### src/rtl/adder_probe_initiator.sv
// ============================================================================
// Module  : adder_probe_initiator
// Purpose : Self-test initiator/checker for the registered 7-bit pin adder.
//           Generates pseudo-random operand pairs from a 16-bit LFSR, drives
//           them to the adder, waits a fixed latency, then compares the
//           returned 8-bit sum against the locally computed a+b.
//
// Parameters
//   LAT      cycles from operand update to a valid sum_in (>= 1)
//   NUM_VEC  vectors per run (1..255)
//   SEED     LFSR reset/restart value (must be nonzero)
//
// Ports
//   clk       in   1  clock, all state on rising edge
//   rst_n     in   1  asynchronous active-low reset
//   start     in   1  begin a run (sampled in IDLE or DONE only)
//   a_out     out  7  operand A to adder
//   b_out     out  7  operand B to adder
//   sum_in    in   8  sum returned by adder (bit 7 is the carry)
//   busy      out  1  run in progress (DRIVE/WAIT)
//   done      out  1  run finished, held until next start
//   pass      out  1  run finished with zero mismatches
//   err_cnt   out  8  mismatch count, saturates at 255
//   fail_idx  out  8  index of first failing vector (optional feature)
//   fail_sum  out  8  sum_in observed at first failure (optional feature)
//
// Configuration macro
//   PROBE_FIRST_FAIL_EN  when defined, captures the first failing vector
//                        index and observed sum; when undefined, fail_idx
//                        and fail_sum are tied to zero and no capture
//                        flops exist.
// ============================================================================
module adder_probe_initiator #(
    parameter int          LAT     = 1,
    parameter int          NUM_VEC = 16,
    parameter logic [15:0] SEED    = 16'hACE1
) (
    input  logic       clk,
    input  logic       rst_n,
    input  logic       start,
    output logic [6:0] a_out,
    output logic [6:0] b_out,
    input  logic [7:0] sum_in,
    output logic       busy,
    output logic       done,
    output logic       pass,
    output logic [7:0] err_cnt,
    output logic [7:0] fail_idx,
    output logic [7:0] fail_sum
);

    // Wait counter only has to hold LAT-1, but keep it at least one bit wide.
    localparam int         CW       = (LAT > 1) ? $clog2(LAT) : 1;
    localparam logic [CW-1:0] WAIT_INIT = CW'(LAT - 1);
    localparam logic [7:0] LAST_VEC = 8'(NUM_VEC - 1);

    typedef enum logic [1:0] {
        IDLE,
        DRIVE,
        WAIT,
        DONE
    } state_t;

    state_t        r_state;
    logic [15:0]   r_lfsr;
    logic [6:0]    r_aOut;
    logic [6:0]    r_bOut;
    logic [7:0]    r_vec;
    logic [CW-1:0] r_waitCnt;
    logic [7:0]    r_errCnt;
    logic          r_busy;
    logic          r_done;
    logic          r_pass;

    logic          w_feedback;
    logic [15:0]   w_lfsrNext;
    logic [7:0]    w_expected;
    logic          w_mismatch;
    logic          w_startOk;
    logic          w_compare;
    logic [7:0]    w_errNext;

    // Next LFSR value: Fibonacci form of x^16+x^14+x^13+x^11+1, shifting
    // left with the feedback bit entering at bit 0.
    assign w_feedback = r_lfsr[15] ^ r_lfsr[13] ^ r_lfsr[12] ^ r_lfsr[10];
    assign w_lfsrNext = {r_lfsr[14:0], w_feedback};

    // The reference sum is taken from the operands actually on the pins, so
    // the comparison always matches what the adder was given.
    assign w_expected = {1'b0, r_aOut} + {1'b0, r_bOut};
    assign w_mismatch = (sum_in != w_expected);

    // A run may only be launched from IDLE or DONE; start is ignored while
    // the probe is busy.
    assign w_startOk = start && ((r_state == IDLE) || (r_state == DONE));

    // The compare happens on the edge that ends the final WAIT cycle.
    assign w_compare = (r_state == WAIT) && (r_waitCnt == '0);

    // Error count including the current compare, clamped at 255 so that it
    // can never wrap back to zero and fake a pass.
    assign w_errNext = (w_compare && w_mismatch && (r_errCnt != 8'hFF))
                       ? r_errCnt + 8'd1 : r_errCnt;

    // Main sequencer. Each vector spends one DRIVE cycle plus LAT WAIT
    // cycles, giving a vector period of LAT+1 clocks. Operands for the next
    // vector are loaded on the same edge as the compare, so the adder sees
    // the new pair while the FSM sits in DRIVE. busy/done/pass are
    // registered alongside the state so they never glitch.
    always_ff @(posedge clk or negedge rst_n) begin
        if (!rst_n) begin
            r_state   <= IDLE;
            r_lfsr    <= SEED;
            r_aOut    <= '0;
            r_bOut    <= '0;
            r_vec     <= '0;
            r_waitCnt <= '0;
            r_errCnt  <= '0;
            r_busy    <= 1'b0;
            r_done    <= 1'b0;
            r_pass    <= 1'b0;
        end else begin
            case (r_state)
                IDLE, DONE: begin
                    if (w_startOk) begin
                        r_state  <= DRIVE;
                        r_lfsr   <= SEED;
                        r_aOut   <= SEED[6:0];
                        r_bOut   <= SEED[14:8];
                        r_vec    <= '0;
                        r_errCnt <= '0;
                        r_busy   <= 1'b1;
                        r_done   <= 1'b0;
                        r_pass   <= 1'b0;
                    end
                end
                DRIVE: begin
                    r_state   <= WAIT;
                    r_waitCnt <= WAIT_INIT;
                end
                WAIT: begin
                    if (r_waitCnt != '0) begin
                        r_waitCnt <= r_waitCnt - 1'b1;
                    end else begin
                        r_errCnt <= w_errNext;
                        if (r_vec == LAST_VEC) begin
                            r_state <= DONE;
                            r_busy  <= 1'b0;
                            r_done  <= 1'b1;
                            r_pass  <= (w_errNext == 8'd0);
                        end else begin
                            r_state <= DRIVE;
                            r_vec   <= r_vec + 8'd1;
                            r_lfsr  <= w_lfsrNext;
                            r_aOut  <= w_lfsrNext[6:0];
                            r_bOut  <= w_lfsrNext[14:8];
                        end
                    end
                end
                default: begin
                    r_state <= IDLE;
                    r_busy  <= 1'b0;
                end
            endcase
        end
    end

`ifdef PROBE_FIRST_FAIL_EN
    logic [7:0] r_failIdx;
    logic [7:0] r_failSum;
    logic       r_failSeen;

    // First-failure capture. Only the earliest mismatch of a run is kept;
    // the record is wiped whenever a new run is launched.
    always_ff @(posedge clk or negedge rst_n) begin
        if (!rst_n) begin
            r_failIdx  <= '0;
            r_failSum  <= '0;
            r_failSeen <= 1'b0;
        end else if (w_startOk) begin
            r_failIdx  <= '0;
            r_failSum  <= '0;
            r_failSeen <= 1'b0;
        end else if (w_compare && w_mismatch && !r_failSeen) begin
            r_failIdx  <= r_vec;
            r_failSum  <= sum_in;
            r_failSeen <= 1'b1;
        end
    end

    assign fail_idx = r_failIdx;
    assign fail_sum = r_failSum;
`else
    assign fail_idx = 8'd0;
    assign fail_sum = 8'd0;
`endif

    assign a_out   = r_aOut;
    assign b_out   = r_bOut;
    assign busy    = r_busy;
    assign done    = r_done;
    assign pass    = r_pass;
    assign err_cnt = r_errCnt;

endmodule
### config.mk
export PLATFORM = asap7
export DESIGN_NAME = adder_probe_initiator
export DESIGN_NICKNAME = d
export VERILOG_FILES = /design/src/rtl/adder_probe_initiator.sv
export SDC_FILE = /design/constraint.sdc
export NUM_CORES = 1
export LEC_CHECK = 0
export BUFFER_PORTS_ARGS = -buffer_cell BUFx4_ASAP7_75t_R
export CAP_MARGIN = 20
export CORE_MARGIN = 1
export CORE_UTILIZATION = 46
export CORNER = WC
export CTS_BUF_LIST = BUFx8_ASAP7_75t_R BUFx16f_ASAP7_75t_R
export DETAILED_ROUTE_END_ITERATION = 10
export PLACE_DENSITY = 0.68
export SKIP_LAST_GASP = 1
export SYNTH_ARGS = -nofsm -noshare
export SYNTH_HDL_FRONTEND = slang
export SYNTH_SLANG_ARGS = --single-unit
### constraint.sdc
# times in ps, capacitances in fF
create_clock -name clk -period 660 [get_ports clk]
set_input_delay 99 -clock clk [delete_from_list [all_inputs] [get_ports clk]]
set_output_delay 99 -clock clk [all_outputs]
set_load 1 [all_outputs]
## Yosys cells after proc, flatten, opt, wreduce, memory -nomap -nowiden

Cells that the tools add are included.
W data, S select, Z words.

- Bits in registers: 52
- Input bits: 11
- Output and inout port bits: 41

- Add/subtract/negate cells: 4
- Equal/unequal tests: 10
- Multiplexer cells: 36
- Bitwise logic cells: 4
- Reduce and logical (&&, ||, !) cells: 14

Operators with widths:

| cell | number |
|---|---|
| $mux W16 | 3 |
| $mux W7 | 6 |
| $mux W8 | 5 |
| $pmux W16 S2 | 1 |
| $pmux W8 S2 | 2 |
| $pmux W7 S2 | 2 |
| $add A8 B1 Y8 const B | 2 |
| $mux W1 | 9 |
| $add A7 B7 Y8 | 1 |
| $eq A8 B4 Y1 const B | 1 |
| $logic_not A8 Y1 | 1 |
| $ne A8 B8 Y1 | 1 |
| $ne A8 B8 Y1 const B | 1 |
| $pmux W1 S2 | 4 |
| $reduce_and A4 Y1 | 2 |
| $mux W2 | 3 |
| $ne A2 B2 Y1 const B | 3 |
| $pmux W2 S3 | 1 |
| $eq A2 B2 Y1 const B | 2 |
| $logic_and A1 B1 Y1 | 4 |
| $reduce_bool A2 Y1 | 2 |
| $reduce_and A3 Y1 | 1 |
| $xor A1 B1 Y1 | 3 |
| $eq A2 B1 Y1 const B | 1 |
| 7 further kinds | 7 |

## Logic depth before layout (Yosys ltp)

Gate-level depths: netlist (run 1).

- Word-level depth: 9
- Gate-level depth with buffers: 11

## Worst setup path after synthesis (run 1)

No wires, ideal clock.

- Path type: reg2reg
- From: register, netlist name r_lfsr[9]
- To: register r_pass (netlist: pass)
- Library setup time: 34.4 ps
- Arrival time: 572.1 ps
- Slack: 53.5 ps
- Stages on the path, launching flop included: 12
- Path buffers: 1
- Cell sequence: DFFASRHQNx1 > INVx1 > FAx1 > MAJx2 > MAJx2 > XNOR2x2 > AND5x2 > AO31x2 > BUFx6f > OA211x2 > AO21x1 > AO31x2

RTL lines:

| element | RTL line | text |
|---|---|---|
| end signal: assignment | 150 | `r_pass <= (w_errNext == 8'd0);` |
| end: declaration | 73 | `logic r_pass;` |

==> impl_metrics.py, run 1 <==
metrics = {
    "floorplanning": {
        "start_util": 0.4784,
        "chipHeight_um": 11.47,
        "io_pins": 52,
        "core_um2": 86.26,
        "rows": 34,
        "die_w_um": 11.47,
        "die_area_um2": 131.6,
    },
    "worst_hold_path": {
        "hold_class": "in2async",
    },
    "power_and_ir_drop": {
        "p_seq_frac": 0.421,
        "switching_share": 0.3108,
        "ir_drop_mv": 1.193,
        "power_frac_comb": 0.246,
        "p_int_mw": 0.09758,
        "power_switching_mw": 0.04425,
        "power_frac_clock": 0.333,
        "power_density_mw_per_mm2": 2987,
        "p_leak_nw": 543.3,
    },
    "sta": {
        "finalClockSkew_ps": 3.722,
        "finalSetupTns_ps": 0,
        "setup_ws_ps": 56.71,
        "relSlewSlack": 0.4689,
        "fin_crit_sh": 0.9141,
        "finalHoldViolations": 0,
        "fin_crit_ps": 603.3,
        "setup_viol": 0,
        "slew_viol_final": 0,
        "grt_setup_unrepaired": "false",
        "max_freq_mhz": 1658,
        "worst_pin_slew_ps": 169.9,
    },
    "layout": {
        "syn2layout_area_growth_pct": 15.51,
        "n_antenna_cell": 0,
        "final_cell_area_um2": 47.66,
        "nFillCells": 482,
        "drive_gt1_frac": 0.3305,
        "finalNetCount": 362,
        "fin_cells": 419,
    },
    "cts": {
        "clkLatencyLatePin_ps": 69,
        "cts_resized": 0,
        "cts.sink_count": 43,
        "ctsHoldBuffers": 0,
        "cts_tree": "built",
        "cts_setup_buffers": 0,
        "cts-buffers-inserted": 5,
        "cts_buffer_depth": 2,
        "root_buffer": "BUFx8",
        "cts.reportedPaths.clkPinSlew_ps": 26,
        "cts_htree_levels": 2,
    },
    "routing": {
        "wl_m3_um": 352,
        "wl_per_cell_um": 1.697,
        "first_iter_violations": 72,
        "wl_m2_um": 291,
        "first_pass_iters": 3,
        "dr_total_vias": 2677,
        "wl_um": 711,
        "vias_per_cell": 6.389,
        "dr_wl_m4_um": 42,
        "drt.antenna.violating_nets": 0,
        "drc": 0,
    },
    "worst_setup_path": {
        "crit_fanout": 12,
        "crit_chain": "INVx1 > FAx1 > MAJx2 > MAJx2 > XNOR2x2 > AND5x2 > AO31x2 > OR3x1 > AO21x1 > AO31x2",
        "slowest_stage": "DFFASRHQNx1",
        "path_buf_inv": 1,
        "cp_slowest_stage_delay_ps": 94,
        "critPathArrivalTime_ps": 645,
        "worstPathRequired_ps": 701,
        "crit_family": "adder cells",
        "worstSetupPathType": "reg2reg",
        "startpoint_type": "flop",
        "endpoint_kind": "flop",
    },
    "global_routing": {
        "grt_max_degree": 44,
        "grt_use_total": 0.06727,
        "grt_pass1_vias": 2511,
        "grt_pass1_wl_um": 1183,
        "grt_overflow_total": 0,
    },
    "synth": {
        "ys_ff_latch": 43,
        "synth_area_um2": 41.26,
        "ys_seq_area_frac": 0.3951,
        "yosysMostFrequentCell": "DFFASRHQNx1",
        "async_reset_ff_frac": 1.000,
        "synth_area_leaders": "DFFASRHQNx1 (40%), XNOR2x2 (5.8%), BUFx2 (5.7%)",
        "ys_types": 42,
        "yosys_warnings": 1,
        "ys.flop_type": "DFFASRHQNx1",
        "yosys-top-cells-count": "DFFASRHQNx1 (43), BUFx2 (32), INVx1 (29), AO21x1 (20), XNOR2x2 (15)",
        "yosysTopAreaCell": "DFFASRHQNx1",
        "synth_top_area_share": 0.3951,
        "synth.avg_cell_area_um2": 0.1458,
        "synthCells": 283,
    },
    "placed_design": {
        "place_area_um2": 46.42,
        "place_ws_ps": 62.00,
        "dp_cells": 411,
        "io_buffers": 35,
        "finalWeightedCongestion": 0.5354,
        "hpwl_um": 530.1,
    },
    "status": {
        "status": "completed",
    },
    "flow_run": {
        "cap_violations": 0,
    },
}
==> state kept, by name, indices dropped and copies added (netlist names) <==
| signal | flops |
|---|---|
| r_lfsr | 16 |
| err_cnt | 8 |
| r_vec | 8 |
| a_out | 3 |
| b_out | 3 |
| r_state | 2 |
| busy | 1 |
| done | 1 |
| pass | 1 |
==> layer usage <==
layer / track usage / vias to the layer above / part of all wire
M1: - / 1016 / -
M2: 0.1597 / 1517 / 0.41
M3: 0.1304 / 111 / 0.50
M4: 0.01984 / 33 / 0.059
M5: 0.01959 / 0 / 0.034
M6: 0 / 0 / 0
M7: 0 / - / 0
==> cells by family after synthesis <==
| kind of cell | count (synthesis) | share of synthesized area |
|---|---|---|
| other | 2 | 0.002120 |
| xor gates and xnor gates | 19 | 0.07385 |
| DFF | 43 | 0.3951 |
| and+or+nand+nor | 59 | 0.1428 |
| buffers and inverters | 71 | 0.1201 |
| AOI/OAI and AO/OA | 84 | 0.2484 |
| adders and majority gates | 5 | 0.01767 |
==> power groups by stage <==
stage                     logic (mW)  clock network (mW)  registers [mW]
after floorplan               0.0242                   0          0.0597
after global placement        0.0348                   0          0.0612
after detailed placement      0.0350                   0          0.0612
after CTS                     0.0352              0.0480          0.0600
after global routing          0.0370              0.0497          0.0607
final                         0.0350              0.0475          0.0599
==> final timing paths <==
check                      startpoint          to  slack [ps]  cells past startpoint
min                             rst_n   r_lfsr[9]          61                      1
max in group asynchronous       rst_n   r_lfsr[5]         512                      1
min in group clk                start  r_state[1]          77                      3
min reg2reg                      done        done          83                      1
max                         r_lfsr[9]        pass          57                     10
max reg2reg                 r_lfsr[9]        pass          57                     10
==> cells in the final DEF, fill, tap and decap left out, drive strengths merged, types with 11 or more instances in the layout <==
cell / instances
OAI21: 12
AO21: 20
TIEHI: 43
DFFASRHQN: 43
OA21: 13
AOI22: 14
XNOR2: 15
TIELO: 16
INV: 31
NOR2: 12
OR3: 11
BUF: 51
==> worst register-to-register path, delay by kind of cell (launching register included) <==
| family | cells | stage delay, ps |
|---|---|---|
| AO/OA/AOI/OAI | 3 | 133 |
| XOR/XNOR | 1 | 46 |
| adder cells (fa/ha/maj) | 3 | 150 |
| buffers and inverters | 1 | 38 |
| flip-flops | 1 | 94 |
| AND/OR/NAND/NOR | 2 | 116 |
==> cell type report <==
| class | instances | area, um^2 | share of cell area |
|---|---|---|---|
| Multi-Input combinational cell | 167 | 19.92 | 0.4179 |
| Sequential cell | 43 | 16.30 | 0.3420 |
| Timing Repair Buffer | 45 | 4.374 | 0.09177 |
| Tie cell | 59 | 2.581 | 0.05415 |
| Tap cell | 68 | 1.983 | 0.04160 |
| Inverter | 29 | 1.268 | 0.02661 |
| Clock buffer | 6 | 1.050 | 0.02203 |
| Clock inverter | 2 | 0.1895 | 0.003977 |
==> per-stage QoR <==
| step | hold slack, ps | total power, mW | util |
|---|---|---|---|
| floorplan | 56.16 | 0.08391 | - |
| CTS | 64.62 | 0.1432 | 0.5526 |
| finish | 61.39 | 0.1424 | 0.5526 |
| detailed placement | 84.63 | 0.09623 | 0.5382 |
| global route | 66.90 | 0.1474 | 0.5526 |
| global placement | 83.18 | 0.09591 | 0.5382 |
No activity file was read; power rests on OpenSTA's default activity.
==> run 2: changes to the inputs <==
clock period = 675 ps   (was 660 ps; I/O delays follow)
==> run 2 against run 1 <==
  * Sequential share of layout area rose by 0.24 points
  * Non-clock buffer count fell by 3
  * Die area did not move
  * Hold slack improved by 0.87 ps
  * Register-to-register slack barely moved
  * Critical path depth did not move
  * Via count fell by 0.37%
  * Worst setup slack got worse by 1.5 ps
  * Clock-buffer cell count did not move
  * Final cell count fell by 0.72%
==> impl_metrics.py, run 2 (synthesis results as in run 1) <==
metrics = {
    "power_and_ir_drop": {
        "p_leak_nw": 533.8,
        "power_density_mw_per_mm2": 2884,
        "fin_total_pwr_mw": 0.1365,
        "ir_drop_mv": 1.264,
    },
    "sta": {
        "slew_viol_final": 0,
        "grt_setup_unrepaired": "false",
        "setup_viol": 0,
        "fin_crit_ps": 619.8,
        "max_freq_mhz": 1614,
        "relSlewSlack": 0.4641,
        "fin_crit_sh": 0.9182,
        "timing.hold.ws_ps": 62.26,
        "worst_pin_slew_ps": 171.5,
        "finalHoldViolations": 0,
        "finalClockSkew_ps": 3.163,
        "finalSetupTns_ps": 0,
    },
    "floorplanning": {
        "start_util": 0.4784,
        "rows": 34,
        "die_w_um": 11.47,
        "die_area_um2": 131.6,
        "chipHeight_um": 11.47,
        "io_pins": 52,
        "core_um2": 86.26,
    },
    "worst_setup_path": {
        "crit_fanout": 12,
        "startpoint_type": "flop",
        "critPathArrivalTime_ps": 660,
        "worstPathRequired_ps": 715,
        "worstSetupPathType": "reg2reg",
        "endpoint_kind": "flop",
        "reg2reg_depth": 10,
        "reg2reg_slack_ps": 55,
    },
    "global_routing": {
        "grt_overflow_total": 0,
        "grt_pass1_wl_um": 1156,
        "grt_pass1_vias": 2433,
        "grt_use_total": 0.06649,
        "grt_max_degree": 44,
    },
    "routing": {
        "wl_um": 704,
        "first_pass_iters": 3,
        "first_iter_violations": 76,
        "vias_per_cell": 6.411,
        "drc": 0,
        "dr_total_vias": 2667,
        "drt.antenna.violating_nets": 0,
        "wl_per_cell_um": 1.692,
    },
    "cts": {
        "cts_tree": "built",
        "clkLatencyLatePin_ps": 68,
        "ctsHoldBuffers": 0,
        "cts_setup_buffers": 0,
        "cts.reportedPaths.clkPinSlew_ps": 25,
        "cts_resized": 0,
        "cts_htree_levels": 2,
        "cts.sink_count": 43,
        "cts-buffers-inserted": 5,
        "cts_buffer_depth": 2,
        "root_buffer": "BUFx8",
    },
    "placed_design": {
        "io_buffers": 35,
        "hpwl_um": 520.6,
        "finalWeightedCongestion": 0.5313,
        "place_area_um2": 46.15,
    },
    "layout": {
        "layout_common_cells": "DFFASRHQNx1 (43), TIEHIx1 (43), BUFx4 (35), INVx1 (29), AO21x1 (20)",
        "n_antenna_cell": 0,
        "drive_gt1_frac": 0.3247,
        "final_cell_area_um2": 47.33,
        "top_register": "r_lfsr",
        "syn2layout_area_growth_pct": 14.70,
        "finalNetCount": 359,
        "largest_reg_flops": 16,
    },
    "status": {
        "status": "completed",
    },
    "worst_hold_path": {
        "hold_class": "in2async",
    },
    "flow_run": {
        "cap_violations": 0,
    },
}
-- run 2: cell count changes in the layout (fill, tap and decap cells not counted) --
cell / before / now
BUFx3: 0 / 1
INVx2: 0 / 1
INVx6: 1 / 0
BUFx2: 9 / 6
BUFx6f: 1 / 0
-- run 2: routing by layer --
metal	routed length [um]	part of all wire	vias to the layer above	track usage
M1	-	-	1010	-
M3	343	0.49	119	0.1299
M6	0	0	0	0
M5	25	0.036	0	0.02083
M2	284	0.40	1505	0.1529
M4	50	0.071	33	0.02194
M7	0	0	-	0
-- run 2: cell type report --
| cell class | instances | area, um^2 |
|---|---|---|
| clock buffer | 6 | 1.050 |
| clock inverter | 2 | 0.1312 |
| fill | 449 | 38.93 |
| inverter | 29 | 1.268 |
| multi-input combinational | 167 | 19.92 |
| sequential | 43 | 16.30 |
| tap | 68 | 1.983 |
| tie | 59 | 2.581 |
| timing repair buffer | 42 | 4.097 |
-- run 2: worst paths after layout --
| path | startpoint | endpoint |
|---|---|---|
| max | r_lfsr[1] | pass |
| min | rst_n | r_lfsr[9] |
| max reg2reg | r_lfsr[1] | pass |
| min reg2reg | r_vec[2] | r_vec[2] |
| min in group clk | start | r_state[1] |
| max in group asynchronous | rst_n | r_lfsr[15] |
-- run 2: metrics by stage --
stage	cells	worst slack [ps]	utilization
floorplan	340	68.52	-
global placement	408	66.04	0.5350
detailed placement	408	59.12	0.5350
CTS	416	55.70	0.5487
global route	416	39.26	0.5487
finish	416	55.24	0.5487
-- run 2: worst max-delay path, stage by stage, from the launching register on --
cell         delay (ps)
DFFASRHQNx1         114
INVx1                43
FAx1                 45
MAJx2                55
MAJx2                44
XNOR2x2              45
AND5x2               62
AO31x2               64
OR3x1                50
AO21x1               35
AO31x2               31
-- run 2: where the power goes --
group / leakage, nW / total (mW) / switching, mW / internal, mW
Clock: 21.6 / 0.0443 / 0.0199 / 0.0244
Combinational: 404 / 0.0324 / 0.0148 / 0.0172
Sequential: 108 / 0.0599 / 0.00706 / 0.0527
Total: 534 / 0.137 / 0.0417 / 0.0943
==> run 3: changes to the inputs <==
BUFFER_PORTS_ARGS = default   (was -buffer_cell BUFx4_ASAP7_75t_R)
DONT_BUFFER_PORTS = 1   (was default)
PLACE_DENSITY = default   (was 0.68)
==> run 3 against run 2 <==
  * First-iteration DRC count shrank 14%
  * Combinational power decreased by 28%
  * Die area unchanged
  * Clock-buffer cell count down 1
  * Clock skew rose by 0.84 ps
  * Worst setup slack better by 12 ps
  * Global-route usage is 0.42 points higher
==> impl_metrics.py, run 3 (synthesis results as in run 1) <==
metrics = {
    "sta": {
        "setup_ws_ps": 67.09,
        "grt_setup_unrepaired": "false",
        "fin_crit_ps": 607.9,
        "setup_viol": 0,
        "finalHoldViolations": 0,
        "relSlewSlack": 0.5545,
        "slew_viol_final": 0,
        "finalClockSkew_ps": 4.008,
        "worst_pin_slew_ps": 142.6,
        "fin_crit_sh": 0.9006,
        "finalSetupTns_ps": 0,
        "max_freq_mhz": 1645,
    },
    "flow_run": {
        "cap_violations": 0,
    },
    "cts": {
        "root_buffer": "BUFx8",
        "cts.reportedPaths.clkPinSlew_ps": 25,
        "cts-buffers-inserted": 5,
        "cts_htree_levels": 2,
        "cts_tree": "built",
        "cts_setup_buffers": 0,
        "cts_buffer_depth": 2,
        "clkLatencyLatePin_ps": 69,
        "cts.sink_count": 43,
    },
    "worst_setup_path": {
        "slowest_stage": "DFFASRHQNx1",
        "crit_chain": "NOR2x1 > FAx1 > MAJx2 > MAJx2 > XNOR2x2 > AND5x2 > AO31x2 > OR3x1 > AO21x1 > AO31x2",
        "reg2reg_slack_ps": 67,
        "worstPathRequired_ps": 717,
        "critPathArrivalTime_ps": 650,
        "startpoint_type": "flop",
        "cp_slowest_stage_delay_ps": 116,
        "crit_fanout": 12,
        "endpoint_kind": "flop",
        "worstSetupPathType": "reg2reg",
    },
    "layout": {
        "drive_gt1_frac": 0.2540,
        "top_register": "r_lfsr",
        "largest_reg_flops": 16,
        "n_antenna_cell": 0,
        "finalNetCount": 327,
        "syn2layout_area_growth_pct": 6.538,
        "fin_cells": 383,
        "layout_common_cells": "DFFASRHQNx1 (43), TIEHIx1 (43), INVx1 (29), AO21x1 (20), TIELOx1 (16)",
    },
    "power_and_ir_drop": {
        "power_density_mw_per_mm2": 2835,
        "fin_total_pwr_mw": 0.1246,
        "p_int_mw": 0.08302,
        "power_switching_mw": 0.04113,
        "power_frac_comb": 0.187,
        "switching_share": 0.3301,
        "p_leak_nw": 454.1,
        "p_seq_frac": 0.480,
        "ir_drop_mv": 0.9997,
        "power_frac_clock": 0.333,
    },
    "status": {
        "status": "completed",
    },
    "global_routing": {
        "grt_overflow_total": 0,
        "grt_pass1_vias": 2359,
        "grt_pass1_wl_um": 1223,
        "grt_use_total": 0.07071,
        "grt_max_degree": 34,
    },
    "routing": {
        "drt.antenna.violating_nets": 0,
        "vias_per_cell": 7.026,
        "first_pass_iters": 2,
        "wl_per_cell_um": 1.961,
        "dr_total_vias": 2691,
        "wl_um": 751,
        "drc": 0,
        "first_iter_violations": 65,
    },
    "floorplanning": {
        "core_um2": 86.26,
        "start_util": 0.4784,
        "io_pins": 52,
        "rows": 34,
        "die_w_um": 11.47,
        "die_area_um2": 131.6,
        "chipHeight_um": 11.47,
    },
    "placed_design": {
        "io_buffers": 0,
        "hpwl_um": 529.9,
        "dp_cells": 374,
        "place_ws_ps": 68.54,
        "finalWeightedCongestion": 0.5341,
    },
    "worst_hold_path": {
        "hold_class": "in2async",
    },
}
[run 3: power by group through the flow]
| stage | combinational, mW | sequential (mW) | clock (mW) |
|---|---|---|---|
| final | 0.0233 | 0.0598 | 0.0415 |
| after detailed placement | 0.0219 | 0.0609 | 0 |
| after CTS | 0.0234 | 0.0598 | 0.0423 |
| after global routing | 0.0252 | 0.0605 | 0.0439 |
| after floorplan | 0.0237 | 0.0584 | 0 |
| after global placement | 0.0217 | 0.0608 | 0 |
[run 3: area by class of cell]
cell class	instances	area, um^2
Fill cell	466	42.30
Multi-Input combinational cell	167	19.92
Tap cell	68	1.983
Clock buffer	5	0.8748
Clock inverter	2	0.1604
Inverter	29	1.268
Timing Repair Buffer	10	0.8748
Sequential cell	43	16.30
Tie cell	59	2.581
[run 3: routing by layer]
layer  global-route usage  wire length [um]
M2                 0.1657               296
M3                 0.1375               359
M4                0.02405                68
M5                0.01866                26
M6                      0                 0
M7                      0                 0
[run 3: per-stage QoR]
stage	hold WS, ps	utilization	cell area, um^2
after floorplan	58.41	-	43.75
after global placement	64.35	0.4951	42.70
after detailed placement	64.69	0.4951	42.70
after CTS	31.59	0.5096	43.96
after global routing	30.90	0.5096	43.96
final	28.67	0.5096	43.96
[run 3: worst paths after layout]
path	cells after the start	end	startpoint
setup / recovery	10	pass	r_lfsr[8]
hold / removal	1	r_lfsr[9]	rst_n
setup reg to reg	10	pass	r_lfsr[8]
hold reg to reg	1	r_vec[2]	r_vec[2]
max in group asynchronous	1	r_lfsr[5]	rst_n
min in group clk	2	r_state[1]	start
[run 3: critical path: cells and delay by family, from the launching register on]
kind | cells | cell delay (ps)
XOR/XNOR | 1 | 46
AND/OR/NAND/NOR | 3 | 145
AO/OA/AOI/OAI | 3 | 130
flip-flops | 1 | 116
adder cells (fa/ha/maj) | 3 | 142
[run 3: repair_timing]
item / in CTS / in global routing
endpoints found under the hold margin: 33 / 0
endpoints found under the setup margin: 0 / 0
hold buffers: 2 / 0
